## config.mk

```make
export PLATFORM = asap7
export DESIGN_NAME = mem_control
export DESIGN_NICKNAME = d
export VERILOG_FILES = /design/src/rtl/mem_control_pkg.sv /design/src/rtl/mem_control_load_extend.sv /design/src/rtl/mem_control.sv
export SDC_FILE = /design/constraint.sdc
export NUM_CORES = 1
export LEC_CHECK = 0
export ABC_AREA = 1
export BUFFER_PORTS_ARGS = -buffer_cell BUFx4_ASAP7_75t_R
export CORE_UTILIZATION = 30
export CORNER = TC
export DETAILED_ROUTE_END_ITERATION = 10
export GPL_TIMING_DRIVEN = 0
export PLACE_DENSITY_LB_ADDON = 0.25
export SLEW_MARGIN = 20
export SYNTH_ARGS = -nofsm -noshare
export SYNTH_HDL_FRONTEND = slang
export SYNTH_HIERARCHICAL = 1
export SYNTH_MINIMUM_KEEP_SIZE = 0
export SYNTH_SLANG_ARGS = --single-unit
```

## constraint.sdc

```tcl
# times in ps, capacitances in fF
create_clock -name clk -period 300 [get_ports clk]
set_input_delay 30 -clock clk [delete_from_list [all_inputs] [get_ports clk]]
set_output_delay 30 -clock clk [all_outputs]
set_load 10 [all_outputs]
```

## src/rtl/mem_control_pkg.sv

```systemverilog
// Shared opcodes, width codes, region decode helpers and the store byte-mask
// rule for the RV32 memory stage.
package mem_control_pkg;

  localparam logic [6:0] OPC_LOAD  = 7'b0000011;
  localparam logic [6:0] OPC_STORE = 7'b0100011;

  localparam logic [2:0] FNC_LB  = 3'b000;
  localparam logic [2:0] FNC_LH  = 3'b001;
  localparam logic [2:0] FNC_LW  = 3'b010;
  localparam logic [2:0] FNC_LBU = 3'b100;
  localparam logic [2:0] FNC_LHU = 3'b101;
  localparam logic [2:0] FNC_SB  = FNC_LB;
  localparam logic [2:0] FNC_SH  = FNC_LH;
  localparam logic [2:0] FNC_SW  = FNC_LW;

  localparam logic [3:0] REG_IO   = 4'b1000;
  localparam logic [3:0] REG_DUAL = 4'b0011;

  typedef enum logic [1:0] {
    SRC_NONE = 2'd0,
    SRC_DMEM = 2'd1,
    SRC_IO   = 2'd2
  } load_src_e;

  // 0011 aliases both data and instruction memory.
  function automatic logic in_dmem(input logic [3:0] nib);
    in_dmem = (!nib[3] && nib[1:0] == 2'b01) || (nib == REG_DUAL);
  endfunction

  function automatic logic in_imem(input logic [3:0] nib);
    in_imem = (nib[3:1] == 3'b001);
  endfunction

  function automatic logic in_io(input logic [3:0] nib);
    in_io = (nib == REG_IO);
  endfunction

  function automatic logic [3:0] base_mask(input logic [2:0] f3, input logic [1:0] off);
    case (f3)
      FNC_SB:  base_mask = 4'b0001 << off;
      FNC_SH:  base_mask = off[0] ? 4'b0000 : (4'b0011 << off);
      FNC_SW:  base_mask = (off == 2'b00) ? 4'b1111 : 4'b0000;
      default: base_mask = 4'b0000;
    endcase
  endfunction

endpackage

```

## src/rtl/mem_control_load_extend.sv

```systemverilog
// Selects the returned read word, aligns DMEM words by byte offset and
// sign/zero-extends according to the registered load width.
module mem_control_load_extend
  import mem_control_pkg::*;
(
  input  load_src_e   src,
  input  logic [2:0]  funct3,
  input  logic [1:0]  off,
  input  logic [31:0] dmem_dout,
  input  logic [31:0] io_dout,
  output logic [31:0] load_data
);

  logic [31:0] word;

  always_comb begin
    word = 32'd0;
    case (src)
      SRC_DMEM: word = dmem_dout >> {off, 3'b000};
      SRC_IO:   word = io_dout;
      default:  word = 32'd0;
    endcase
  end

  always_comb begin
    load_data = word;
    case (funct3)
      FNC_LB:  load_data = {{24{word[7]}}, word[7:0]};
      FNC_LH:  load_data = {{16{word[15]}}, word[15:0]};
      FNC_LBU: load_data = {24'd0, word[7:0]};
      FNC_LHU: load_data = {16'd0, word[15:0]};
      default: load_data = word;
    endcase
  end

endmodule

```

## src/rtl/mem_control.sv

```systemverilog
// Memory-stage decoder: combinational region decode, byte-lane write masks and
// store steering, plus a one-cycle registered stage for load return alignment.
module mem_control
  import mem_control_pkg::*;
(
  input  logic        clk,
  input  logic        rst,
  input  logic [6:0]  opcode,
  input  logic [2:0]  funct3,
  input  logic [31:0] addr,
  input  logic [31:0] rd2,
  input  logic [31:0] pc,
  input  logic        haz_ena,
  input  logic [31:0] dmem_dout,
  input  logic [31:0] io_dout,
  output logic        dmem_en,
  output logic [3:0]  dmem_wr_en,
  output logic [3:0]  imem_wr_en,
  output logic [3:0]  io_trans,
  output logic        io_recv,
  output logic [31:0] mem_in,
  output logic [31:0] load_data
);

  logic [3:0] nib;
  logic [1:0] off;
  logic       is_load;
  logic       is_store;
  logic       r_dmem;
  logic       r_imem;
  logic       r_io;
  logic [3:0] mask;

  assign nib      = addr[31:28];
  assign off      = addr[1:0];
  assign is_load  = (opcode == OPC_LOAD);
  assign is_store = (opcode == OPC_STORE);
  assign r_dmem   = in_dmem(nib);
  assign r_imem   = in_imem(nib);
  assign r_io     = in_io(nib);
  assign mask     = base_mask(funct3, off);

  always_comb begin
    dmem_en    = 1'b0;
    io_recv    = 1'b0;
    dmem_wr_en = 4'b0000;
    imem_wr_en = 4'b0000;
    io_trans   = 4'b0000;
    if (haz_ena && is_load) begin
      dmem_en = r_dmem;
      io_recv = r_io;
    end else if (haz_ena && is_store) begin
      dmem_wr_en = r_dmem ? mask : 4'b0000;
      imem_wr_en = (r_imem && pc[30]) ? mask : 4'b0000;
      io_trans   = r_io ? mask : 4'b0000;
    end
  end

  // IO registers take the raw word; memories need the data on the addressed lanes.
  assign mem_in = (is_store && r_io) ? rd2 : (rd2 << {off, 3'b000});

  load_src_e  src_reg, src_next;
  logic [2:0] funct3_reg;
  logic [1:0] off_reg;

  always_comb begin
    src_next = SRC_NONE;
    if (dmem_en)      src_next = SRC_DMEM;
    else if (io_recv) src_next = SRC_IO;
  end

  always_ff @(posedge clk) begin
    if (rst) begin
      src_reg    <= SRC_NONE;
      funct3_reg <= 3'd0;
      off_reg    <= 2'd0;
    end else begin
      src_reg    <= src_next;
      funct3_reg <= funct3;
      off_reg    <= off;
    end
  end

  mem_control_load_extend u_load_extend (
    .src       (src_reg),
    .funct3    (funct3_reg),
    .off       (off_reg),
    .dmem_dout (dmem_dout),
    .io_dout   (io_dout),
    .load_data (load_data)
  );

  logic unused_bits;
  assign unused_bits = ^{addr[27:2], pc[31], pc[29:0]};

endmodule

```

==> results of run 1 <==
cells in the final DEF, fill, tap and decap left out, drive strengths merged:
master,n
AND2,43
AND3,22
AND4,1
AO21,5
AOI21,17
AOI211,4
BUF,247
DFFHQN,7
INV,55
NAND2,133
NAND3,49
NOR2,86
NOR3,4
OA21,11
OAI21,64
OR2,3
OR3,4
power groups by stage:
stage | logic, W | registers (W) | clock network (W)
global placement | 0.000209 | 0.0000294 | 0
CTS | 0.000217 | 0.0000288 | 0.0000307
floorplan | 0.000134 | 0.0000294 | 0
global route | 0.000225 | 0.0000289 | 0.0000320
detailed placement | 0.000210 | 0.0000294 | 0
finish | 0.000218 | 0.0000288 | 0.0000303
area by class of cell:
cell class | count | area (sq um) | area share
multi-input cells | 446 | 51.6 | 0.593
repair buffers | 207 | 22.8 | 0.262
inverters | 55 | 2.73 | 0.0313
clock buffers | 4 | 0.379 | 0.00436
flip-flops and latches | 7 | 2.04 | 0.0235
plain buffers | 36 | 4.53 | 0.0521
well taps | 102 | 2.97 | 0.0342
path summary, 6_finish.rpt:
check,to,cells after the start,from
max,load_data[20],9,off_reg[0]
min,funct3_reg[1],3,funct3[1]
per-stage QoR:
stage          setup TNS, ps  utilization  total power [W]  area, sq um
5_1_grt                 -735        0.457         0.000286         87.0
3_3_place_gp            -390        0.420         0.000238         80.0
4_1_cts                 -389        0.454         0.000277         86.4
6_report                -420        0.457         0.000277         87.0
3_5_place_dp            -395        0.420         0.000239         80.0
2_1_floorplan              0            -         0.000164         57.6
layer usage:
metal | track usage | wire [microns] | vias up
M2 | 0.182 | 649 | 2753
M4 | 0.0312 | 182 | 106
M6 | 0 | 0 | 0
M3 | 0.173 | 826 | 335
M7 | 0 | 0 | -
M1 | - | - | 2137
M5 | 0.0207 | 101 | 2
worst max-delay path: cells and delay by family (launching register included):
kind,cells,cell delay [ps]
buf+inv,4,95
simple gates,4,76
compound gates,1,16
flops,1,51
cell families after synthesis:
| group | Yosys count | synth area share |
|---|---|---|
| AND/OR/NAND/NOR | 345 | 0.650 |
| flip-flops | 7 | 0.0354 |
| AO/OA/AOI/OAI | 101 | 0.203 |
| buffers and inverters | 91 | 0.111 |
timing repair:
action | 4_1_cts | 5_1_grt
setup buffers | 13 | 1
hold buffers | 0 | 0
gates resized for setup | 114 | 10
pin swaps | 15 | 8
cloned | 3 | 0
setup endpoints to repair | 31 | 31
hold endpoints to repair | 0 | 0
==> impl_metrics.prom, run 1 <==
# TYPE chip_impl_metric gauge
chip_impl_info{name="outcome",value="complete, but fails checks"} 1
chip_impl_info{name="failed_checks",value="setup timing"} 1
chip_impl_metric{name="finalCriticalPeriod",unit="ps"} 320
chip_impl_metric{name="synth-seq-area-share",unit=""} 0.0354
chip_impl_info{name="ys_dominant_reg_cell",value="DFFHQNx1_ASAP7_75t_R"} 1
chip_impl_metric{name="synth.ff_latch_count",unit=""} 7
chip_impl_metric{name="share_of_layout_cells_above_drive_strength_1",unit=""} 0.527
chip_impl_info{name="hold_crit_path_type",value="primary input to flip-flop"} 1
chip_impl_metric{name="avgSynthCellArea",unit="sq um"} 0.106
chip_impl_metric{name="final_cell_count_no_fill",unit=""} 857
chip_impl_metric{name="number_of_violations_reported_at_the_end_of_detailed_routing_iteration_0",unit=""} 73
chip_impl_metric{name="vdd.ir_drop.worst",unit="mV"} 0.910
chip_impl_metric{name="area.growth.synth_to_final",unit="%"} 50.9
chip_impl_metric{name="maxClockFrequency",unit="MHz"} 3130
chip_impl_metric{name="timing.final.max_slew_violations",unit=""} 0
chip_impl_metric{name="critical-path-max-stage-delay",unit="ps"} 51
chip_impl_metric{name="p_per_area",unit="nW/um^2"} 3180
chip_impl_metric{name="synth.lib_cells_used.distinct",unit=""} 27
chip_impl_metric{name="die_width",unit="microns"} 15.9
chip_impl_info{name="grt_setup_unrepaired",value="yes"} 1
chip_impl_info{name="synth_common_cells",value="85 x NAND2x1_ASAP7_75t_R, 82 x NOR2x1_ASAP7_75t_R, 64 x OAI21x1_ASAP7_75t_R"} 1
chip_impl_metric{name="die_area",unit="sq um"} 252
chip_impl_metric{name="wire_per_inst",unit="microns"} 2.05
chip_impl_metric{name="netSwitchingPower",unit="W"} 0.000133
chip_impl_metric{name="first_global_vias",unit=""} 5391
chip_impl_metric{name="cts_num_sinks",unit=""} 7
chip_impl_metric{name="floorplan.io_pins",unit=""} 251
chip_impl_metric{name="clk_path_buf_depth",unit=""} 2
chip_impl_metric{name="floorplan.core_area",unit="sq um"} 190
chip_impl_metric{name="n_fill_cell",unit=""} 995
chip_impl_metric{name="critical_path_peak_fanout",unit=""} 10
chip_impl_metric{name="syn-num-nets",unit=""} 717
chip_impl_metric{name="pwr-share-comb",unit=""} 0.786
chip_impl_info{name="crit_path_frequent_cell",value="BUFx6f_ASAP7_75t_R"} 1
chip_impl_metric{name="detail-route-antenna-nets",unit=""} 0
chip_impl_metric{name="globalRoute.totalOverflow",unit=""} 0
chip_impl_metric{name="numPortBuffers",unit=""} 190
chip_impl_info{name="critPathCaptureType",value="primary output"} 1
chip_impl_metric{name="worst_slack",unit="ps"} -20.0
chip_impl_info{name="yosys.area.top_type",value="OAI21x1_ASAP7_75t_R"} 1
chip_impl_metric{name="yosysWarnings",unit=""} 33
chip_impl_metric{name="timing.final.crit_share",unit=""} 1.07
chip_impl_info{name="crit_path_top_delay_cell",value="DFFHQNx1_ASAP7_75t_R"} 1
chip_impl_metric{name="num_rows",unit=""} 51
chip_impl_metric{name="detail_route.first_pass.iterations",unit=""} 2
chip_impl_metric{name="fin_worst_hold_slack",unit="ps"} 13.1
chip_impl_metric{name="grtUsageTotal",unit=""} 0.0840
chip_impl_metric{name="die_y",unit="microns"} 15.9
chip_impl_metric{name="detail_route.wirelength",unit="microns"} 1760
chip_impl_metric{name="detailedPlacementHpwl",unit="microns"} 1490
chip_impl_metric{name="finalSetupViolCount",unit=""} 30
chip_impl_info{name="main_area_contributors_after_synthesis",value="OAI21x1_ASAP7_75t_R 13%, NAND2x1_ASAP7_75t_R 13%, NAND3x1_ASAP7_75t_R 13%"} 1
chip_impl_info{name="path_class",value="flip-flop to primary output"} 1
chip_impl_metric{name="required",unit="ps"} 270
chip_impl_info{name="clock-root-buffer",value="BUFx4_ASAP7_75t_R"} 1
chip_impl_metric{name="tritoncts_buffers",unit=""} 3
chip_impl_metric{name="timing.slew.headroom",unit=""} 0.772
chip_impl_metric{name="initial_core_util",unit=""} 0.303
chip_impl_info{name="crit_chain",value="INVx2 > BUFx6f > BUFx12f > AND2x2 > NOR2x2 > NOR2x1 > OAI21x1 > NAND3x2 > BUFx6f"} 1
chip_impl_metric{name="cp.arrival",unit="ps"} 290
chip_impl_info{name="cts_tree",value="built"} 1
chip_impl_metric{name="max_slew.worst_pin.slew",unit="ps"} 73.0
chip_impl_metric{name="number_of_nets_in_the_layout",unit=""} 929
chip_impl_metric{name="dr_total_vias",unit=""} 5333
chip_impl_metric{name="clkPwrFrac",unit=""} 0.110
chip_impl_metric{name="number_of_max_cap_violations",unit=""} 0
chip_impl_metric{name="dpl_worst_slack",unit="ps"} -26.6
chip_impl_metric{name="place.detailed.instances",unit=""} 836
chip_impl_metric{name="synthArstFlopShare",unit=""} 0
chip_impl_metric{name="global_route_wire_length_before_repair",unit="microns"} 2700
chip_impl_metric{name="n_antenna_cell",unit=""} 0
chip_impl_metric{name="share_of_the_synthesized_area_in_the_top_cell_type",unit=""} 0.130
chip_impl_metric{name="htreeDepth",unit=""} 1
chip_impl_info{name="library_cell_with_the_highest_instance_count_after_synthesis",value="NAND2x1_ASAP7_75t_R"} 1
chip_impl_metric{name="path_clk_slew",unit="ps"} 12
chip_impl_info{name="crit_path_start_kind",value="flip-flop"} 1
chip_impl_metric{name="synth.cell_area",unit="sq um"} 57.6
chip_impl_metric{name="p_sw_frac",unit=""} 0.482
chip_impl_metric{name="power.sequential.fraction",unit=""} 0.104
chip_impl_metric{name="drc_errors",unit=""} 0
chip_impl_metric{name="largest_register_ffs",unit=""} 3
chip_impl_metric{name="via_per_inst",unit=""} 6.22
chip_impl_metric{name="cell_internal_power",unit="W"} 0.000144
chip_impl_metric{name="p_leak",unit="nW"} 94.5
chip_impl_metric{name="place_congestion",unit=""} 0.584
chip_impl_metric{name="final-hold-violation-count",unit=""} 0
chip_impl_metric{name="largest_net_degree_at_the_start_of_global_routing",unit=""} 11
chip_impl_metric{name="syn-instance-count",unit=""} 544
(Power assumes the default switching activity.)
==> inputs of run 2 (changes only) <==
==> constraint.sdc (replaced) <==
# times in ps, capacitances in fF
create_clock -name clk -period 280 [get_ports clk]
set_input_delay 28 -clock clk [delete_from_list [all_inputs] [get_ports clk]]
set_output_delay 28 -clock clk [all_outputs]
set_load 10 [all_outputs]
==> impl_metrics.prom, run 2 (synthesis gave the netlist of run 1 again) <==
# TYPE chip_impl_metric gauge
chip_impl_info{name="path_class",value="flip-flop to primary output"} 1
chip_impl_metric{name="tritoncts_buffers",unit=""} 3
chip_impl_metric{name="finalSetupViolCount",unit=""} 31
chip_impl_metric{name="die_y",unit="microns"} 15.9
chip_impl_metric{name="place_congestion",unit=""} 0.592
chip_impl_info{name="crit_chain",value="INVx2 > BUFx6f > NAND2x2 > OAI21x1 > NOR2x1 > OAI21x1 > BUFx6f > BUFx12f > NAND3x2 > BUFx6f"} 1
chip_impl_metric{name="final_core_density",unit=""} 0.460
chip_impl_metric{name="dpl_worst_slack",unit="ps"} -58.3
chip_impl_metric{name="critical-path-max-stage-delay",unit="ps"} 53
chip_impl_metric{name="die_width",unit="microns"} 15.9
chip_impl_metric{name="htreeDepth",unit=""} 1
chip_impl_info{name="cts_tree",value="built"} 1
chip_impl_metric{name="detail_route.wirelength",unit="microns"} 1810
chip_impl_metric{name="finalCriticalPeriod",unit="ps"} 319
chip_impl_metric{name="share_of_layout_cells_above_drive_strength_1",unit=""} 0.531
chip_impl_metric{name="critical_path_peak_fanout",unit=""} 6
chip_impl_metric{name="routedLengthm2",unit="microns"} 673
chip_impl_metric{name="final_area",unit="sq um"} 87.5
chip_impl_metric{name="p_leak",unit="nW"} 94.9
chip_impl_metric{name="timing.final.crit_share",unit=""} 1.14
chip_impl_metric{name="via_per_inst",unit=""} 6.25
chip_impl_metric{name="path_clk_slew",unit="ps"} 12
chip_impl_metric{name="drc_errors",unit=""} 0
chip_impl_metric{name="setup_total_negative_slack",unit="ps"} -1103
chip_impl_metric{name="detail-route-antenna-nets",unit=""} 0
chip_impl_metric{name="fin_worst_hold_slack",unit="ps"} 10.9
chip_impl_info{name="commonest_cells_after_routing_fill_and_taps_aside",value="166 x BUFx4_ASAP7_75t_R, 80 x NOR2x1_ASAP7_75t_R, 78 x NAND2x1_ASAP7_75t_R"} 1
chip_impl_info{name="grt_setup_unrepaired",value="yes"} 1
chip_impl_metric{name="timing.slew.headroom",unit=""} 0.772
chip_impl_metric{name="area.growth.synth_to_final",unit="%"} 51.8
chip_impl_info{name="outcome",value="complete, but fails checks"} 1
chip_impl_metric{name="cts_num_sinks",unit=""} 7
chip_impl_metric{name="place_area",unit="sq um"} 81.6
chip_impl_metric{name="number_of_violations_reported_at_the_end_of_detailed_routing_iteration_0",unit=""} 34
chip_impl_metric{name="required",unit="ps"} 252
chip_impl_metric{name="p_per_area",unit="nW/um^2"} 3370
chip_impl_info{name="crit_path_frequent_cell",value="BUFx6f_ASAP7_75t_R"} 1
chip_impl_metric{name="detailedPlacementHpwl",unit="microns"} 1510
chip_impl_metric{name="grtUsageTotal",unit=""} 0.0865
chip_impl_metric{name="number_of_max_cap_violations",unit=""} 0
chip_impl_metric{name="final-hold-violation-count",unit=""} 0
chip_impl_metric{name="vdd.ir_drop.worst",unit="mV"} 1.10
chip_impl_metric{name="n_antenna_cell",unit=""} 0
chip_impl_metric{name="num_rows",unit=""} 51
chip_impl_metric{name="wire_per_inst",unit="microns"} 2.09
chip_impl_metric{name="first_global_vias",unit=""} 5406
chip_impl_info{name="setup.worst_path.end",value="load_data[22]"} 1
chip_impl_info{name="clock-root-buffer",value="BUFx4_ASAP7_75t_R"} 1
chip_impl_metric{name="largest_register_ffs",unit=""} 3
chip_impl_metric{name="floorplan.core_area",unit="sq um"} 190
chip_impl_metric{name="floorplan.io_pins",unit=""} 251
chip_impl_metric{name="detail_route.first_pass.iterations",unit=""} 3
chip_impl_info{name="crit_path_start_kind",value="flip-flop"} 1
chip_impl_metric{name="cp.arrival",unit="ps"} 291
chip_impl_metric{name="die_area",unit="sq um"} 252
chip_impl_metric{name="worst_slack",unit="ps"} -39.4
chip_impl_metric{name="clk_path_buf_depth",unit=""} 2
chip_impl_metric{name="number_of_nets_in_the_layout",unit=""} 938
chip_impl_info{name="critPathCaptureType",value="primary output"} 1
chip_impl_info{name="layout_commonest_cell",value="BUFx4_ASAP7_75t_R"} 1
chip_impl_metric{name="initial_core_util",unit=""} 0.303
chip_impl_metric{name="dr_total_vias",unit=""} 5410
chip_impl_metric{name="maxClockFrequency",unit="MHz"} 3130
chip_impl_metric{name="cts_hold_buf",unit=""} 0
chip_impl_info{name="crit_path_top_delay_cell",value="DFFHQNx1_ASAP7_75t_R"} 1
chip_impl_metric{name="largest_net_degree_at_the_start_of_global_routing",unit=""} 11
chip_impl_metric{name="numPortBuffers",unit=""} 190
chip_impl_metric{name="route.m4.wl",unit="microns"} 194
chip_impl_info{name="dr_top_layer",value="M5"} 1
chip_impl_metric{name="max_slew.worst_pin.slew",unit="ps"} 73.0
chip_impl_info{name="first_element_of_the_critical_path",value="off_reg[0]"} 1
chip_impl_metric{name="globalRoute.totalOverflow",unit=""} 0
chip_impl_metric{name="timing.final.max_slew_violations",unit=""} 0
chip_impl_metric{name="routed-wl-m3",unit="microns"} 847
chip_impl_info{name="failed_checks",value="setup timing"} 1
chip_impl_info{name="hold_crit_path_type",value="primary input to flip-flop"} 1
chip_impl_metric{name="global_route_wire_length_before_repair",unit="microns"} 2760
-- run 2: routing by layer --
layer	vias up	GRT usage
M1	2148	-
M2	2821	0.189
M3	342	0.175
M4	99	0.0337
M5	0	0.0216
M6	0	0
M7	-	0
-- run 2: power breakdown --
part / switching (W) / leakage, nW / internal, W
clock: 0.0000102 / 0.426 / 0.0000225
combinational: 0.000131 / 92.9 / 0.000100
sequential: 0.000000399 / 1.58 / 0.0000305
total: 0.000142 / 94.9 / 0.000153
-- run 2: area by class of cell --
| type | instances | area (sq um) |
|---|---|---|
| Fill cell | 981 | 103 |
| Multi-Input combinational cell | 446 | 51.8 |
| Timing Repair Buffer | 216 | 23.2 |
| Buffer | 36 | 4.33 |
| Tap cell | 102 | 2.97 |
| Inverter | 55 | 2.77 |
| Sequential cell | 7 | 2.04 |
| Clock buffer | 4 | 0.379 |
-- run 2: worst min path at each step --
stage              start             to  slack (ps)  cells past startpoint
6_report             rst  funct3_reg[1]          11                      2
5_1_grt        funct3[1]  funct3_reg[1]          11                      3
4_1_cts              rst  funct3_reg[1]          11                      2
3_5_place_dp         rst  funct3_reg[1]          60                      2
3_3_place_gp         rst  funct3_reg[1]          59                      2
2_1_floorplan  funct3[1]  funct3_reg[1]          30                      2
-- run 2: through the flow --
| stage | cells | total power, W |
|---|---|---|
| 3_3_place_gp | 836 | 0.000256 |
| 3_5_place_dp | 836 | 0.000257 |
| 4_1_cts | 856 | 0.000295 |
| 5_1_grt | 866 | 0.000305 |
| 2_1_floorplan | 544 | 0.000176 |
| 6_report | 866 | 0.000295 |
-- run 2: repair_timing --
item,CTS,global route
setup buffers,14,9
endpoints found under the setup margin,32,49
cloned,2,1
pin swaps,16,16
gates resized for setup,77,21
-- run 2: critical path: cells and delay by family (launching register included) --
family / cells / cell delay, ps
flops: 1 / 53
simple gates: 3 / 46
buf+inv: 5 / 116
compound gates: 2 / 25
==> inputs of run 3 (changes only) <==
--- a/config.mk
+++ b/config.mk
@@ -11,7 +11,7 @@
 export CORNER = TC
 export DETAILED_ROUTE_END_ITERATION = 10
 export GPL_TIMING_DRIVEN = 0
-export PLACE_DENSITY_LB_ADDON = 0.25
+export PLACE_DENSITY_LB_ADDON = 0.3
 export SLEW_MARGIN = 20
 export SYNTH_ARGS = -nofsm -noshare
 export SYNTH_HDL_FRONTEND = slang
==> impl_metrics.prom, run 3 (synthesis gave the netlist of run 1 again) <==
# TYPE chip_impl_metric gauge
chip_impl_metric{name="cp.arrival",unit="ps"} 293
chip_impl_metric{name="p_leak",unit="nW"} 95.8
chip_impl_info{name="crit_family",value="buffers and inverters"} 1
chip_impl_info{name="critPathCaptureType",value="primary output"} 1
chip_impl_info{name="crit_path_start_kind",value="flip-flop"} 1
chip_impl_info{name="crit_chain",value="INVx2 > BUFx6f > NAND2x2 > OAI21x1 > NOR2x1 > OAI21x1 > BUFx6f > BUFx10 > NAND3x2 > BUFx6f"} 1
chip_impl_info{name="grt_setup_unrepaired",value="yes"} 1
chip_impl_metric{name="numPortBuffers",unit=""} 190
chip_impl_metric{name="timing.final.crit_share",unit=""} 1.15
chip_impl_metric{name="place_congestion",unit=""} 0.562
chip_impl_metric{name="global_route_wire_length_before_repair",unit="microns"} 2630
chip_impl_metric{name="number_of_violations_reported_at_the_end_of_detailed_routing_iteration_0",unit=""} 85
chip_impl_metric{name="wire_per_inst",unit="microns"} 2.01
chip_impl_metric{name="die_width",unit="microns"} 15.9
chip_impl_metric{name="fin_total_pwr",unit="W"} 0.000294
chip_impl_info{name="cts_tree",value="built"} 1
chip_impl_metric{name="required",unit="ps"} 252
chip_impl_metric{name="detail-route-antenna-nets",unit=""} 0
chip_impl_metric{name="globalRoute.totalOverflow",unit=""} 0
chip_impl_metric{name="vdd.ir_drop.worst",unit="mV"} 0.966
chip_impl_metric{name="final-hold-violation-count",unit=""} 0
chip_impl_metric{name="final_area",unit="sq um"} 87.8
chip_impl_metric{name="place_area",unit="sq um"} 81.6
chip_impl_info{name="path_class",value="flip-flop to primary output"} 1
chip_impl_metric{name="worstPathBufferInverterCount",unit=""} 5
chip_impl_metric{name="max_slew.worst_pin.slew",unit="ps"} 71.7
chip_impl_metric{name="finalSetupViolCount",unit=""} 31
chip_impl_info{name="layout_commonest_cell",value="BUFx4_ASAP7_75t_R"} 1
chip_impl_info{name="crit_path_frequent_cell",value="BUFx6f_ASAP7_75t_R"} 1
chip_impl_metric{name="finalCriticalPeriod",unit="ps"} 321
chip_impl_metric{name="place.detailed.instances",unit=""} 836
chip_impl_metric{name="largest_net_degree_at_the_start_of_global_routing",unit=""} 11
chip_impl_info{name="clock-root-buffer",value="BUFx4_ASAP7_75t_R"} 1
chip_impl_metric{name="die_area",unit="sq um"} 252
chip_impl_metric{name="via_per_inst",unit=""} 6.08
chip_impl_info{name="hold_path_end",value="funct3_reg[1]"} 1
chip_impl_info{name="outcome",value="complete, but fails checks"} 1
chip_impl_metric{name="setup_total_negative_slack",unit="ps"} -1086
chip_impl_info{name="hp-start",value="rst"} 1
chip_impl_metric{name="drc_errors",unit=""} 0
chip_impl_info{name="failed_checks",value="setup timing"} 1
chip_impl_metric{name="p_per_area",unit="nW/um^2"} 3350
chip_impl_metric{name="number_of_max_cap_violations",unit=""} 0
chip_impl_metric{name="grtUsageTotal",unit=""} 0.0826
chip_impl_metric{name="first_global_vias",unit=""} 5151
chip_impl_metric{name="final_cell_count_no_fill",unit=""} 864
chip_impl_metric{name="path_clk_slew",unit="ps"} 12
chip_impl_metric{name="timing.slew.headroom",unit=""} 0.776
chip_impl_metric{name="n_antenna_cell",unit=""} 0
chip_impl_metric{name="num_rows",unit=""} 51
chip_impl_metric{name="holdPathStages",unit=""} 2
chip_impl_metric{name="detail_route.first_pass.iterations",unit=""} 4
chip_impl_metric{name="cts_num_sinks",unit=""} 7
chip_impl_metric{name="floorplan.core_area",unit="sq um"} 190
chip_impl_metric{name="die_y",unit="microns"} 15.9
chip_impl_metric{name="worst_slack",unit="ps"} -41.4
chip_impl_info{name="hold_crit_path_type",value="primary input to flip-flop"} 1
chip_impl_metric{name="floorplan.io_pins",unit=""} 251
chip_impl_metric{name="critical_path_peak_fanout",unit=""} 7
chip_impl_metric{name="number_of_nets_in_the_layout",unit=""} 936
chip_impl_info{name="crit_path_top_delay_cell",value="DFFHQNx1_ASAP7_75t_R"} 1
chip_impl_metric{name="detailedPlacementHpwl",unit="microns"} 1410
chip_impl_metric{name="htreeDepth",unit=""} 1
chip_impl_metric{name="area.growth.synth_to_final",unit="%"} 52.3
chip_impl_metric{name="share_of_layout_cells_above_drive_strength_1",unit=""} 0.535
chip_impl_info{name="commonest_cells_after_routing_fill_and_taps_aside",value="166 x BUFx4_ASAP7_75t_R, 77 x NOR2x1_ASAP7_75t_R, 76 x NAND2x1_ASAP7_75t_R"} 1
chip_impl_metric{name="detail_route.wirelength",unit="microns"} 1740
chip_impl_metric{name="clk_path_buf_depth",unit=""} 2
chip_impl_metric{name="multi_input_comb_area",unit="sq um"} 52.0
chip_impl_metric{name="timing.final.max_slew_violations",unit=""} 0
chip_impl_metric{name="ff_latch_area",unit="sq um"} 2.04
chip_impl_metric{name="n_fill_cell",unit=""} 1030
chip_impl_metric{name="fin_worst_hold_slack",unit="ps"} 11.1
chip_impl_metric{name="maxClockFrequency",unit="MHz"} 3110
chip_impl_metric{name="critical-path-max-stage-delay",unit="ps"} 53
chip_impl_metric{name="initial_core_util",unit=""} 0.303
chip_impl_metric{name="dr_total_vias",unit=""} 5257
chip_impl_metric{name="largest_register_ffs",unit=""} 3
chip_impl_metric{name="tritoncts_buffers",unit=""} 3
==> run 3: cell types whose count changed in the layout (fill, tap and decap cells not counted), sizes merged <==
cell / before / now
BUF: 256 / 254
==> run 3: per-stage QoR <==
step,util,worst slack (ps)
floorplan,-,-9.66
global placement,0.429,-57.8
detailed placement,0.429,-57.1
CTS,0.452,-46.9
global route,0.461,-51.1
finish,0.461,-41.4
==> run 3: power by group <==
part / internal, W / leakage, nW / switching, W / total [W]
Sequential: 0.0000305 / 1.58 / 0.000000383 / 0.0000309
Clock: 0.0000225 / 0.426 / 0.0000102 / 0.0000327
Combinational: 0.000100 / 93.8 / 0.000130 / 0.000231
==> run 3: routing by layer <==
metal	GRT usage	wire length (microns)
M2	0.190	679
M3	0.156	771
M4	0.0372	211
M5	0.0200	75
M6	0	0
M7	0	0
==> run 3: how the worst max path moves through the flow <==
stage,startpoint,end,slack [ps],cells past startpoint
finish,off_reg[0],load_data[18],-41,10
detailed placement,src_reg[1],load_data[25],-57,8
global route,off_reg[0],load_data[18],-51,10
global placement,src_reg[1],load_data[25],-58,8
floorplan,funct3_reg[1],load_data[13],-10,8
CTS,off_reg[0],load_data[25],-47,9
==> run 3: area by class of cell <==
class,instances,area share
Multi-Input combinational cell,446,0.593
Inverter,55,0.0314
Buffer,36,0.0495
Clock buffer,4,0.00432
Timing Repair Buffer,214,0.265
Sequential cell,7,0.0233
Tap cell,102,0.0339
==> run 3: timing repair <==
action,CTS,global route
setup buffers,12,10
hold buffers,0,0
setup endpoints to repair,32,52
pin swaps,21,9
gates cloned,2,1
resized for setup,85,20
